--- src/rtl/ram_arbiter.sv ---
// Two-requester round-robin arbiter in front of a single-port synchronous RAM.
// Supports lock for back-to-back bursts and returns read data tagged with the requester id.
module ram_arbiter #(
  parameter int N          = 256,
  parameter int DATA_WIDTH = 32
) (
  input  logic                    clk,
  input  logic                    reset,
  input  logic                    req0,
  input  logic                    req1,
  input  logic                    lock0,
  input  logic                    lock1,
  input  logic                    rw0,
  input  logic                    rw1,
  input  logic [$clog2(N)-1:0]    addr0,
  input  logic [$clog2(N)-1:0]    addr1,
  input  logic [DATA_WIDTH-1:0]   wdata0,
  input  logic [DATA_WIDTH-1:0]   wdata1,
  output logic                    ack0,
  output logic                    ack1,
  output logic                    rd_valid,
  output logic                    rd_id,
  output logic [DATA_WIDTH-1:0]   rd_data,
  output logic                    ram_enable,
  output logic                    ram_read_write,
  output logic [$clog2(N)-1:0]    ram_addr,
  output logic [DATA_WIDTH-1:0]   ram_data_in,
  input  logic [DATA_WIDTH-1:0]   ram_data_out
);

  localparam int AW = $clog2(N);

  typedef enum logic [1:0] {IDLE, SERVE0, SERVE1} state_t;

  state_t                state, state_next;
  logic                  prio, prio_next;
  logic                  issue, issue_id;
  logic                  grant_id;
  logic                  sel_rw;
  logic [AW-1:0]         sel_addr;
  logic [DATA_WIDTH-1:0] sel_wdata;

  always_comb begin
    state_next = state;
    prio_next  = prio;
    case (state)
      IDLE: begin
        if (req0 && req1)
          state_next = prio ? SERVE1 : SERVE0;
        else if (req0)
          state_next = SERVE0;
        else if (req1)
          state_next = SERVE1;
      end
      SERVE0: begin
        if (!(req0 && lock0)) begin
          state_next = IDLE;
          prio_next  = 1'b1;
        end
      end
      SERVE1: begin
        if (!(req1 && lock1)) begin
          state_next = IDLE;
          prio_next  = 1'b0;
        end
      end
      default: state_next = IDLE;
    endcase
  end

  // Every entry into (or stay in) a SERVE state issues exactly one RAM access.
  always_comb begin
    issue     = (state_next != IDLE);
    issue_id  = (state_next == SERVE1);
    sel_rw    = issue_id ? rw1    : rw0;
    sel_addr  = issue_id ? addr1  : addr0;
    sel_wdata = issue_id ? wdata1 : wdata0;
  end

  always_ff @(posedge clk) begin
    if (reset) begin
      state          <= IDLE;
      prio           <= 1'b0;
      ram_enable     <= 1'b0;
      ram_read_write <= 1'b0;
      ram_addr       <= '0;
      ram_data_in    <= '0;
      ack0           <= 1'b0;
      ack1           <= 1'b0;
      grant_id       <= 1'b0;
      rd_valid       <= 1'b0;
      rd_id          <= 1'b0;
    end else begin
      state      <= state_next;
      prio       <= prio_next;
      ram_enable <= issue;
      ack0       <= issue && !issue_id;
      ack1       <= issue && issue_id;
      if (issue) begin
        ram_read_write <= sel_rw;
        ram_addr       <= sel_addr;
        ram_data_in    <= sel_wdata;
        grant_id       <= issue_id;
      end
      // RAM read data appears one cycle after the strobe; tag it with the owner.
      rd_valid <= ram_enable && !ram_read_write;
      if (ram_enable && !ram_read_write)
        rd_id <= grant_id;
    end
  end

  always_comb begin
    rd_data = rd_valid ? ram_data_out : '0;
  end

  a_one_ack : assert property (@(posedge clk) !(ack0 && ack1));

endmodule

--- config.mk ---
export PLATFORM = ihp-sg13g2
export DESIGN_NAME = ram_arbiter
export DESIGN_NICKNAME = d
export VERILOG_FILES = /design/src/rtl/ram_arbiter.sv
export SDC_FILE = /design/constraint.sdc
export NUM_CORES = 1
export LEC_CHECK = 0
export BUFFER_PORTS_ARGS = -buffer_cell sg13g2_buf_2
export CAP_MARGIN = 20
export CORE_MARGIN = 20
export CORE_UTILIZATION = 40
export CTS_BUF_LIST = sg13g2_buf_8 sg13g2_buf_16
export CTS_CLUSTER_SIZE = 6
export DETAILED_ROUTE_END_ITERATION = 16
export PLACE_DENSITY = 0.78
export SLEW_MARGIN = 20
export SYNTH_ARGS = -nofsm -noshare
export SYNTH_HDL_FRONTEND = slang
export SYNTH_SLANG_ARGS = --single-unit
--- constraint.sdc ---
create_clock -name clk -period 1.7 [get_ports clk]
set_input_delay 0.085 -clock clk [delete_from_list [all_inputs] [get_ports clk]]
set_output_delay 0.085 -clock clk [all_outputs]
set_load 0.02 [all_outputs]
==> impl_metrics.yaml, run 1 <==
run_status:
  status: "completed"
detailed_routing:
  final_antenna_net_count: 0
  drt_iter0_drc: 159
  drc_errors: 0
  drt_pass1_iterations: 6
  vias_per_cell: 5.244
  routed_wl_um: 15390
  vias: 3005
  wl_per_cell_um: 26.86
logic_synthesis:
  synth_area_sq_mm: 0.005017
  synth-seq-cells: 48
  synth_top_area_frac: 0.4689
  syn_area_per_cell_sq_um: 16.39
  postSynthCellCount: 306
  netlist.top_cell.by_area: "dfrbpq_1"
  synth_warnings: 1
  synth_area_leaders: "dfrbpq_1 47%, a221oi_1 12%, a22oi_1 8.7%"
  yosys.cell_types.count: 24
  seq_area_frac_synth: 0.4689
setup_path:
  crit_arrival_ns: 1.38
  path_max_fanout: 8
  path_cells: "nor2b_2 -> o21ai_1 -> and2_2 -> buf_1 -> buf_1 -> a221oi_1"
  crit_slowest_cell: "o21ai_1"
  end_kind: "flip-flop"
  slowest_delay_ns: 0.24
  required_ns: 1.73
  critPathKind: "flip-flop to flip-flop"
  start_kind: "flip-flop"
  cpMostUsedCell: "buf_1"
timing:
  clock.fmax_ghz: 0.7414
  finalMaxSlewViolations: 0
  fin_crit_sh: 0.7934
  drv_fanout: 0
  fin_worst_skew_ns: 0.001676
  setup_tns_ns: 0
  relSlewSlack: 0.8852
  layout_min_cycle_time_ns: 1.349
  finalSetupViolCount: 0
  fin_ws_ns: 0.3513
  rsz0062_at_grt: "no"
  tightest_slew_ns: 0.2879
  hold_violations: 0
clocking:
  cts_tree: "built"
  path_clk_slew_ns: 0.03
  htreeDepth: 3
  clkSinkCount: 48
  ctsHoldBuffers: 0
  max-clock-path-buffers: 2
  insertion_delay_ns: 0.17
  cts_setup_buffers: 0
  cts_resized: 0
  tritoncts.num_buffers: 9
  cts-root-buf: "buf_8"
cells_and_area:
  largest-register: "ram_data_in"
  final_common_cell: "buf_2"
  antenna_cells: 0
  mostFrequentLayoutCells: "200 x buf_2, 48 x dfrbpq_1, 48 x tiehi"
  fillers: 656
  drive_above_1_share: 0.3700
  largestRegisters: "ram_data_in (32), ram_addr (8)"
  largest_register_ffs: 32
  layout.cells.non_filler: 573
  syn2layout_area_growth_pct: 42.89
  finalNetCount: 695
placement:
  placed_cells: 564
  io_buffers: 197
  gp_congestion: 0.6392
  dp_hpwl_um: 13340
  place_ws_ns: 0.3642
floorplanning:
  die_y_um: 152.0
  core-area_sq_mm: 0.01179
  dieArea_sq_mm: 0.02310
  rows: 28
  taps: 0
  initial_core_util: 0.4256
  fp.dieW_um: 152.0
  ios: 198
grt:
  globalRouteTotalUtil: 0.08903
  grt_pass1_vias: 3214
  grt_start_max_net_pins: 9
  grt_overflow: 0
  grt_pass1_wl_um: 23140
  antenna_found_initial: 0
pwr:
  ir_worst_vdd_mv: 6.006
  leakage_nw: 328.8
  powerDensity_mw_per_mm2: 407.1
min_path:
  hp-class: "primary input to flip-flop"
job:
  maxCapViolations: 0
## power by group
part	internal, W	total (W)	switching [W]
registers	0.00166	0.00170	0.0000413
logic	0.000242	0.000561	0.000319
clock network	0.000389	0.000654	0.000265
## cells by family (layout without fill, tap and decap cells)
family,after synthesis,in the layout,share of synthesized area
AND/OR/NAND/NOR,94,94,0.1574
multiplexers,1,1,0.003618
flip-flops,48,48,0.4689
buffers and inverters,75,295,0.1527
other,1,48,0.001447
AO/OA/AOI/OAI,87,87,0.2160
## worst max-delay path: cells and delay by family, from the launching register on
family	cells	cell delay, ns
AND/OR/NAND/NOR	2	0.28
buffers and inverters	2	0.37
flip-flops	1	0.21
AO/OA/AOI/OAI	2	0.36
## path summary, 6_finish.rpt
check | from | to | slack, ns | cells after the start
worst max register to register | prio | ram_data_in[23] | 0.35 | 6
worst max-delay path | prio | ram_data_in[23] | 0.35 | 6
worst min register to register | ram_enable | rd_valid | 0.31 | 2
worst min-delay path | reset | ram_data_in[7] | 0.08 | 2
## per-layer routing
layer   global-route usage  up-vias  wire length [um]
Metal5                   0        -                10
Metal4           0.0001966        2               335
Metal3              0.1406       72              7037
Metal2              0.2253     1329              8006
Metal1                   -     1602                 -
## synth_stat cells, drive strengths merged
cell type	count
and4	1
a221oi	41
and3	2
nand2b	2
and2	33
nor2	3
nand3b	1
dfrbpq	48
a22oi	40
o21ai	2
nor2b	4
buf	34
nand3	1
a21oi	4
tiehi	1
nand2	46
inv	41
nor3	1
mux2	1
## through the flow
stage	power, W	utilization	area (sq um)	hold WS (ns)
detailed placement	0.002276	0.5902	6956	0.2549
finish	0.002918	0.6082	7169	0.07696
CTS	0.002931	0.6082	7169	0.07140
floorplan	0.002054	-	5358	0.1977
global placement	0.002259	0.5902	6956	0.2586
global route	0.003025	0.6082	7169	0.07364
## cell type report
cell class	count	area [sq um]	area share
Sequential cell	48	2351	0.3280
Timing Repair Buffer	245	2141	0.2987
Multi-Input combinational cell	182	1892	0.2640
Tie cell	48	348.4	0.04860
Inverter	41	223.2	0.03113
Clock buffer	9	212.3	0.02961
Power figures use the tool's default switching activity.
==> run 2: changes to the inputs <==
--- a/config.mk
+++ b/config.mk
@@ -12,7 +12,7 @@
 export CTS_BUF_LIST = sg13g2_buf_8 sg13g2_buf_16
 export CTS_CLUSTER_SIZE = 6
 export DETAILED_ROUTE_END_ITERATION = 16
-export PLACE_DENSITY = 0.78
+export PLACE_DENSITY = 0.81
 export SLEW_MARGIN = 20
 export SYNTH_ARGS = -nofsm -noshare
 export SYNTH_HDL_FRONTEND = slang
==> constraint.sdc (replaced) <==
create_clock -name clk -period 1.1 [get_ports clk]
set_input_delay 0.055 -clock clk [delete_from_list [all_inputs] [get_ports clk]]
set_output_delay 0.055 -clock clk [all_outputs]
set_load 0.02 [all_outputs]
==> run 2 against run 1 <==
Net effect: combinational power up 77%; global-route usage up 0.10 points; register-to-register slack worse by 0.32 ns; first-iteration DRC count up 21%; routed wire length up 3.5%; hold slack worse by 0.021 ns; critical path depth unchanged; sequential power up 55%; utilization up 3.3 points; critical endpoint is now ram_data_in[1]; flip-flop and latch count unchanged; clock skew up 0.0019 ns.
==> impl_metrics.yaml, run 2 (synthesized netlist as in run 1, its figures left out) <==
timing:
  tightest_slew_ns: 0.1631
  whs_ns: 0.05645
  drv_fanout: 0
  finalMaxSlewViolations: 0
  fin_worst_skew_ns: 0.003557
  hold_violations: 0
  layout_min_cycle_time_ns: 1.073
  finalSetupViolCount: 0
  fin_crit_sh: 0.9758
  relSlewSlack: 0.9350
  clock.fmax_ghz: 0.9317
cells_and_area:
  post-route-util: 0.6412
  stdcell_area_sq_mm: 0.007557
  largest_register_ffs: 32
  mostFrequentLayoutCells: "201 x buf_2, 48 x tiehi, 45 x nand2_1, 45 x dfrbpq_1"
  final_common_cell: "buf_2"
  drive_above_1_share: 0.4096
  finalNetCount: 708
  largest-register: "ram_data_in"
  syn2layout_area_growth_pct: 50.63
  antenna_cells: 0
  largestRegisters: "ram_data_in (32), ram_addr (8)"
floorplanning:
  taps: 0
  ios: 198
  dieArea_sq_mm: 0.02310
  initial_core_util: 0.4256
  core-area_sq_mm: 0.01179
  fp.dieW_um: 152.0
  rows: 28
  die_y_um: 152.0
setup_path:
  start_kind: "flip-flop"
  crit_slowest_cell: "dfrbpq_2"
  reg2regPathDepth: 6
  path_max_fanout: 5
  slowest_delay_ns: 0.19
  critPathKind: "flip-flop to flip-flop"
  critical-path-top-delay-family: "simple AND/OR/NAND/NOR gates"
  crit_arrival_ns: 1.10
  timing.rr.start: "state[0]"
  reg2reg_to: "ram_data_in[1]"
  required_ns: 1.12
  path_cells: "nand3b_1 -> nand3_1 -> buf_4 -> buf_1 -> a22oi_1 -> a221oi_1"
  critPathBufInv: 2
  end_kind: "flip-flop"
  reg2reg_slack_ns: 0.03
detailed_routing:
  final_antenna_net_count: 0
  drt_pass1_iterations: 4
  wl_per_cell_um: 27.19
  drt_iter0_drc: 193
  routed_wl_um: 15930
  drc_errors: 0
  vias_per_cell: 5.273
  vias: 3090
clocking:
  tritoncts.num_buffers: 9
  cts-root-buf: "buf_8"
  ctsHoldBuffers: 0
  max-clock-path-buffers: 2
  htreeDepth: 3
  clkSinkCount: 48
  insertion_delay_ns: 0.18
  cts_tree: "built"
  path_clk_slew_ns: 0.03
grt:
  grt_pass1_wl_um: 23130
  antenna_found_initial: 0
  grt_start_max_net_pins: 9
  grt_pass1_vias: 3227
  globalRouteTotalUtil: 0.09006
  grt_overflow: 0
pwr:
  leakage_nw: 314.1
  ir_worst_vdd_mv: 8.489
  powerDensity_mw_per_mm2: 614.8
placement:
  gp_congestion: 0.6816
  placed_cell_area_sq_mm: 0.007169
  dp_hpwl_um: 13550
  io_buffers: 197
min_path:
  holdPathEnd: "ram_addr[4]"
  hp-class: "primary input to flip-flop"
  hp-start: "addr0[4]"
  whs_path_depth: 3
job:
  maxCapViolations: 0
run_status:
  status: "completed"
[run 2: cell types whose count changed in the layout (fill, tap and decap cells not counted), sizes merged]
cell | previous run | this run
buf | 254 | 267
[run 2: area by class of cell]
cell class                 count  area (sq um)
clock buffer                   9         212.3
fill                         638          4229
inverter                      41         223.2
multi-input combinational    182          1900
sequential                    48          2357
tie                           48         348.4
timing repair buffer         258          2517
[run 2: where the power goes]
part           switching [W]  internal, W
clock network       0.000421     0.000601
registers          0.0000619      0.00257
logic               0.000512     0.000480
[run 2: worst reg2reg max path, stage delays in order (launching register included)]
cell and delay (ns):
dfrbpq_2 0.19, nand3b_1 0.16, nand3_1 0.12, buf_4 0.14, buf_1 0.08, a22oi_1 0.06, a221oi_1 0.16
[run 2: metrics by stage]
step / cells / setup WS, ns / TNS, ns / power (W)
after floorplan: 353 / 0.1261 / 0 / 0.003175
after global placement: 570 / 0.03577 / 0 / 0.003557
after detailed placement: 570 / -0.03528 / -0.04388 / 0.003581
after CTS: 580 / 0.001578 / 0 / 0.004617
after global routing: 586 / -0.03856 / -0.1278 / 0.004817
final: 586 / 0.02666 / 0 / 0.004646
[run 2: how the worst max path moves through the flow]
stage	from	end	slack, ns	cells past startpoint
floorplan	ack1	ram_read_write	0.13	6
global placement	prio	ram_data_in[27]	0.04	6
detailed placement	ack1	ram_data_in[25]	-0.04	5
CTS	state[0]	ram_data_in[9]	0.002	6
global route	state[0]	ram_data_in[3]	-0.04	6
finish	state[0]	ram_data_in[1]	0.03	6
[run 2: what timing repair did]
action | 4_1_cts | 5_1_grt
setup buffers | 1 | 6
gates cloned | 0 | 0
pin swaps | 1 | 8
setup endpoints to repair | 11 | 27
gates resized for setup | 2 | 21
[run 2: per-layer routing]
metal   vias up  GRT usage  wire length, um
Metal4        0          0              366
Metal3       73     0.1390             7054
Metal2     1385     0.2324             8512
Metal5        -          0                0
Metal1     1632          -                -
==> run 3: changes to the inputs <==
--- a/config.mk
+++ b/config.mk
@@ -5,6 +5,7 @@
 export SDC_FILE = /design/constraint.sdc
 export NUM_CORES = 1
 export LEC_CHECK = 0
+export ABC_AREA = 1
 export BUFFER_PORTS_ARGS = -buffer_cell sg13g2_buf_2
 export CAP_MARGIN = 20
 export CORE_MARGIN = 20
@@ -12,7 +13,7 @@
 export CTS_BUF_LIST = sg13g2_buf_8 sg13g2_buf_16
 export CTS_CLUSTER_SIZE = 6
 export DETAILED_ROUTE_END_ITERATION = 16
-export PLACE_DENSITY = 0.81
+export PLACE_DENSITY = 0.78
 export SLEW_MARGIN = 20
 export SYNTH_ARGS = -nofsm -noshare
 export SYNTH_HDL_FRONTEND = slang
==> run 3 against run 2 <==
Net effect: the flow now finishes with violations (negative setup slack); cell count increased by 29%; setup slack got worse by 0.027 ns; global-route usage shrank 0.77 points; non-clock buffer count up 1; largest power group unchanged; clock power hardly changed; sequential share of layout area shrank 4.3 points; power increased by 15%; flip-flop and latch count unchanged; combinational power is 58% higher; register-to-register slack got worse by 0.03 ns.
==> impl_metrics.yaml, run 3 <==
logic_synthesis:
  synth-seq-cells: 48
  synth_comb_area_leader: "simple AND/OR/NAND/NOR gates"
  synth_common_cells: "203 x nand2_1, 48 x dfrbpq_1, 48 x nor2_1"
  yosys.area_share.simple: 0.4841
  netlist.top_cell.by_area: "dfrbpq_1"
  synth_area_leaders: "dfrbpq_1 40%, nand2_1 25%, nand3b_1 8.7%"
  synth_warnings: 1
  synthXorXnorAreaFrac: 0
  seq_area_frac_synth: 0.4014
  syn_area_per_cell_sq_um: 12.47
  synth_top_flop_cell: "dfrbpq_1"
  synth_area_sq_mm: 0.005859
  postSynthCellCount: 470
  yosys.cell_types.count: 21
  synth_top_area_frac: 0.4014
  synth-compound-area-share: 0.008671
  post-synth-top-count-cell: "nand2_1"
  yosys-mux-area-fraction: 0
cells_and_area:
  fillers: 773
  antenna_cells: 0
  largest-register: "ram_data_in"
  ff_latch_area_sq_mm: 0.002357
  syn2layout_area_growth_pct: 49.64
  largest_register_ffs: 32
  stdcell_area_sq_mm: 0.008767
  final_common_cell: "buf_2"
  drive_above_1_share: 0.3687
  multi_input_area_sq_mm: 0.002963
  mostFrequentLayoutCells: "215 x buf_2, 189 x nand2_1, 48 x tiehi"
  finalNetCount: 876
  largestRegisters: "ram_data_in (32), ram_addr (8)"
detailed_routing:
  final_antenna_net_count: 0
  metal2_length_um: 8611
  drt_pass1_iterations: 4
  drt_iter0_drc: 154
  routed.top_layer: "Metal4"
  drc_errors: 0
  vias_per_cell: 4.759
  wl_per_cell_um: 22.03
  routed_wl_um: 16610
  dr_wl_metal4_um: 348
  vias: 3588
  route.metal3.wl_um: 7649
floorplanning:
  initial_core_util: 0.4150
  rows: 31
  taps: 0
  die_y_um: 161.0
  fp.dieW_um: 161.0
  dieArea_sq_mm: 0.02593
  core-area_sq_mm: 0.01412
  ios: 198
grt:
  antenna_found_initial: 0
  globalRouteTotalUtil: 0.08240
  grt_overflow: 0
  grt_pass1_wl_um: 24360
  grt_start_max_net_pins: 9
  grt_pass1_vias: 3678
setup_path:
  cpMostUsedCell: "nand2_2"
  path_depth: 11
  crit_arrival_ns: 1.16
  slowest_delay_ns: 0.21
  path_cells: "buf_8 -> nand2_2 -> nand2b_1 -> nand2_2 -> nand2_2 -> buf_8 -> buf_16 -> nand2_1 -> nand2_1 -> nor2b_1 -> nor2_1"
  end_kind: "flip-flop"
  reg2reg_slack_ns: -0.00006
  path_max_fanout: 6
  reg2reg_to: "ram_data_in[19]"
  required_ns: 1.16
  startpoint: "ack1"
  crit_slowest_cell: "dfrbpq_2"
  reg2regPathDepth: 11
  timing.rr.start: "ack1"
  critPathBufInv: 3
  critical-path-top-delay-family: "simple AND/OR/NAND/NOR gates"
  start_kind: "flip-flop"
  worstSetupEndpoint: "ram_data_in[19]"
  critPathKind: "flip-flop to flip-flop"
pwr:
  p_switching_w: 0.001275
  finalPower_w: 0.005324
  leakage_nw: 396.6
  seqPwrFrac: 0.513
  sw_frac_of_total: 0.2395
  combinationalPowerShare: 0.295
  ir_worst_vdd_mv: 12.71
  p_int_w: 0.004048
  powerDensity_mw_per_mm2: 607.2
  pwr-share-clk: 0.192
timing:
  layout_min_cycle_time_ns: 1.100
  fin_crit_sh: 1.000
  finalMaxSlewViolations: 0
  rsz0062_at_grt: "yes"
  clock.fmax_ghz: 0.9090
  relSlewSlack: 0.9318
  fin_worst_skew_ns: 0.001760
  finalSetupViolCount: 1
  tightest_slew_ns: 0.1709
  fin_ws_ns: -0.00005773
  drv_fanout: 0
  hold_violations: 0
job:
  maxCapViolations: 0
placement:
  dp_hpwl_um: 14030
  gp_congestion: 0.6201
  placed_cell_area_sq_mm: 0.008139
  io_buffers: 197
run_status:
  violations: "negative setup slack"
  status: "finished with violations"
clocking:
  insertion_delay_ns: 0.17
  max-clock-path-buffers: 2
  cts_tree: "built"
  cts-root-buf: "buf_8"
  clkSinkCount: 48
  tritoncts.num_buffers: 9
  path_clk_slew_ns: 0.03
  htreeDepth: 3
min_path:
  hp-class: "primary input to flip-flop"
  hp-start: "reset"
  whs_path_depth: 2
run 3: cells by family after synthesis:
group           Yosys count
simple gates            345
buf+inv                  71
flops                    48
compound gates            5
other cells               1
run 3: repair_timing:
| item | in CTS | in global routing |
|---|---|---|
| endpoints found under the setup margin | 40 | 41 |
| setup buffers | 1 | 3 |
| pin swaps | 1 | 6 |
| gates resized for setup | 18 | 45 |
| hold buffers | 0 | 0 |
run 3: stage by stage:
stage | cells | utilization | setup TNS [ns] | setup WS (ns) | hold WS (ns)
global route | 754 | 0.6210 | -2.026 | -0.07958 | 0.06634
detailed placement | 741 | 0.5765 | -1.240 | -0.07837 | 0.2420
CTS | 751 | 0.5975 | -0.0004561 | -0.0004561 | 0.05880
finish | 754 | 0.6210 | -0.00005773 | -0.00005773 | 0.06578
global placement | 741 | 0.5765 | -0.3011 | -0.02401 | 0.2410
floorplan | 517 | - | 0 | 0.07426 | 0.1737
run 3: cell type report:
class / count / share of cell area
Multi-Input combinational cell: 350 / 0.3380
Timing Repair Buffer: 259 / 0.3040
Sequential cell: 48 / 0.2688
Tie cell: 48 / 0.03974
Inverter: 40 / 0.02525
Clock buffer: 9 / 0.02421
run 3: worst reg2reg max path, stage delays in order, from the launching register on:
cell      delay [ns]
dfrbpq_2        0.21
buf_8           0.09
nand2_2         0.03
nand2b_1        0.07
nand2_2         0.05
nand2_2         0.12
buf_8           0.13
buf_16          0.08
nand2_1         0.04
nand2_1         0.06
nor2b_1         0.07
nor2_1          0.04
run 3: power by group through the flow:
stage          Sequential [W]  Clock [W]  Combinational (W)
2_1_floorplan         0.00285          0           0.000750
3_5_place_dp          0.00275          0            0.00140
4_1_cts               0.00273    0.00104            0.00144
3_3_place_gp          0.00274          0            0.00136
6_report              0.00273    0.00102            0.00157
5_1_grt               0.00275    0.00110            0.00172
run 3: worst min-delay path by stage:
stage | end | slack, ns
4_1_cts | ram_enable | 0.06
5_1_grt | grant_id | 0.07
3_3_place_gp | ram_enable | 0.24
2_1_floorplan | prio | 0.17
6_report | ram_enable | 0.07
3_5_place_dp | ram_enable | 0.24
run 3: routing by layer:
layer | track usage | vias up
Metal1 | - | 1969
Metal2 | 0.1979 | 1555
Metal3 | 0.1376 | 64
Metal4 | 0.001052 | 0
Metal5 | 0 | -
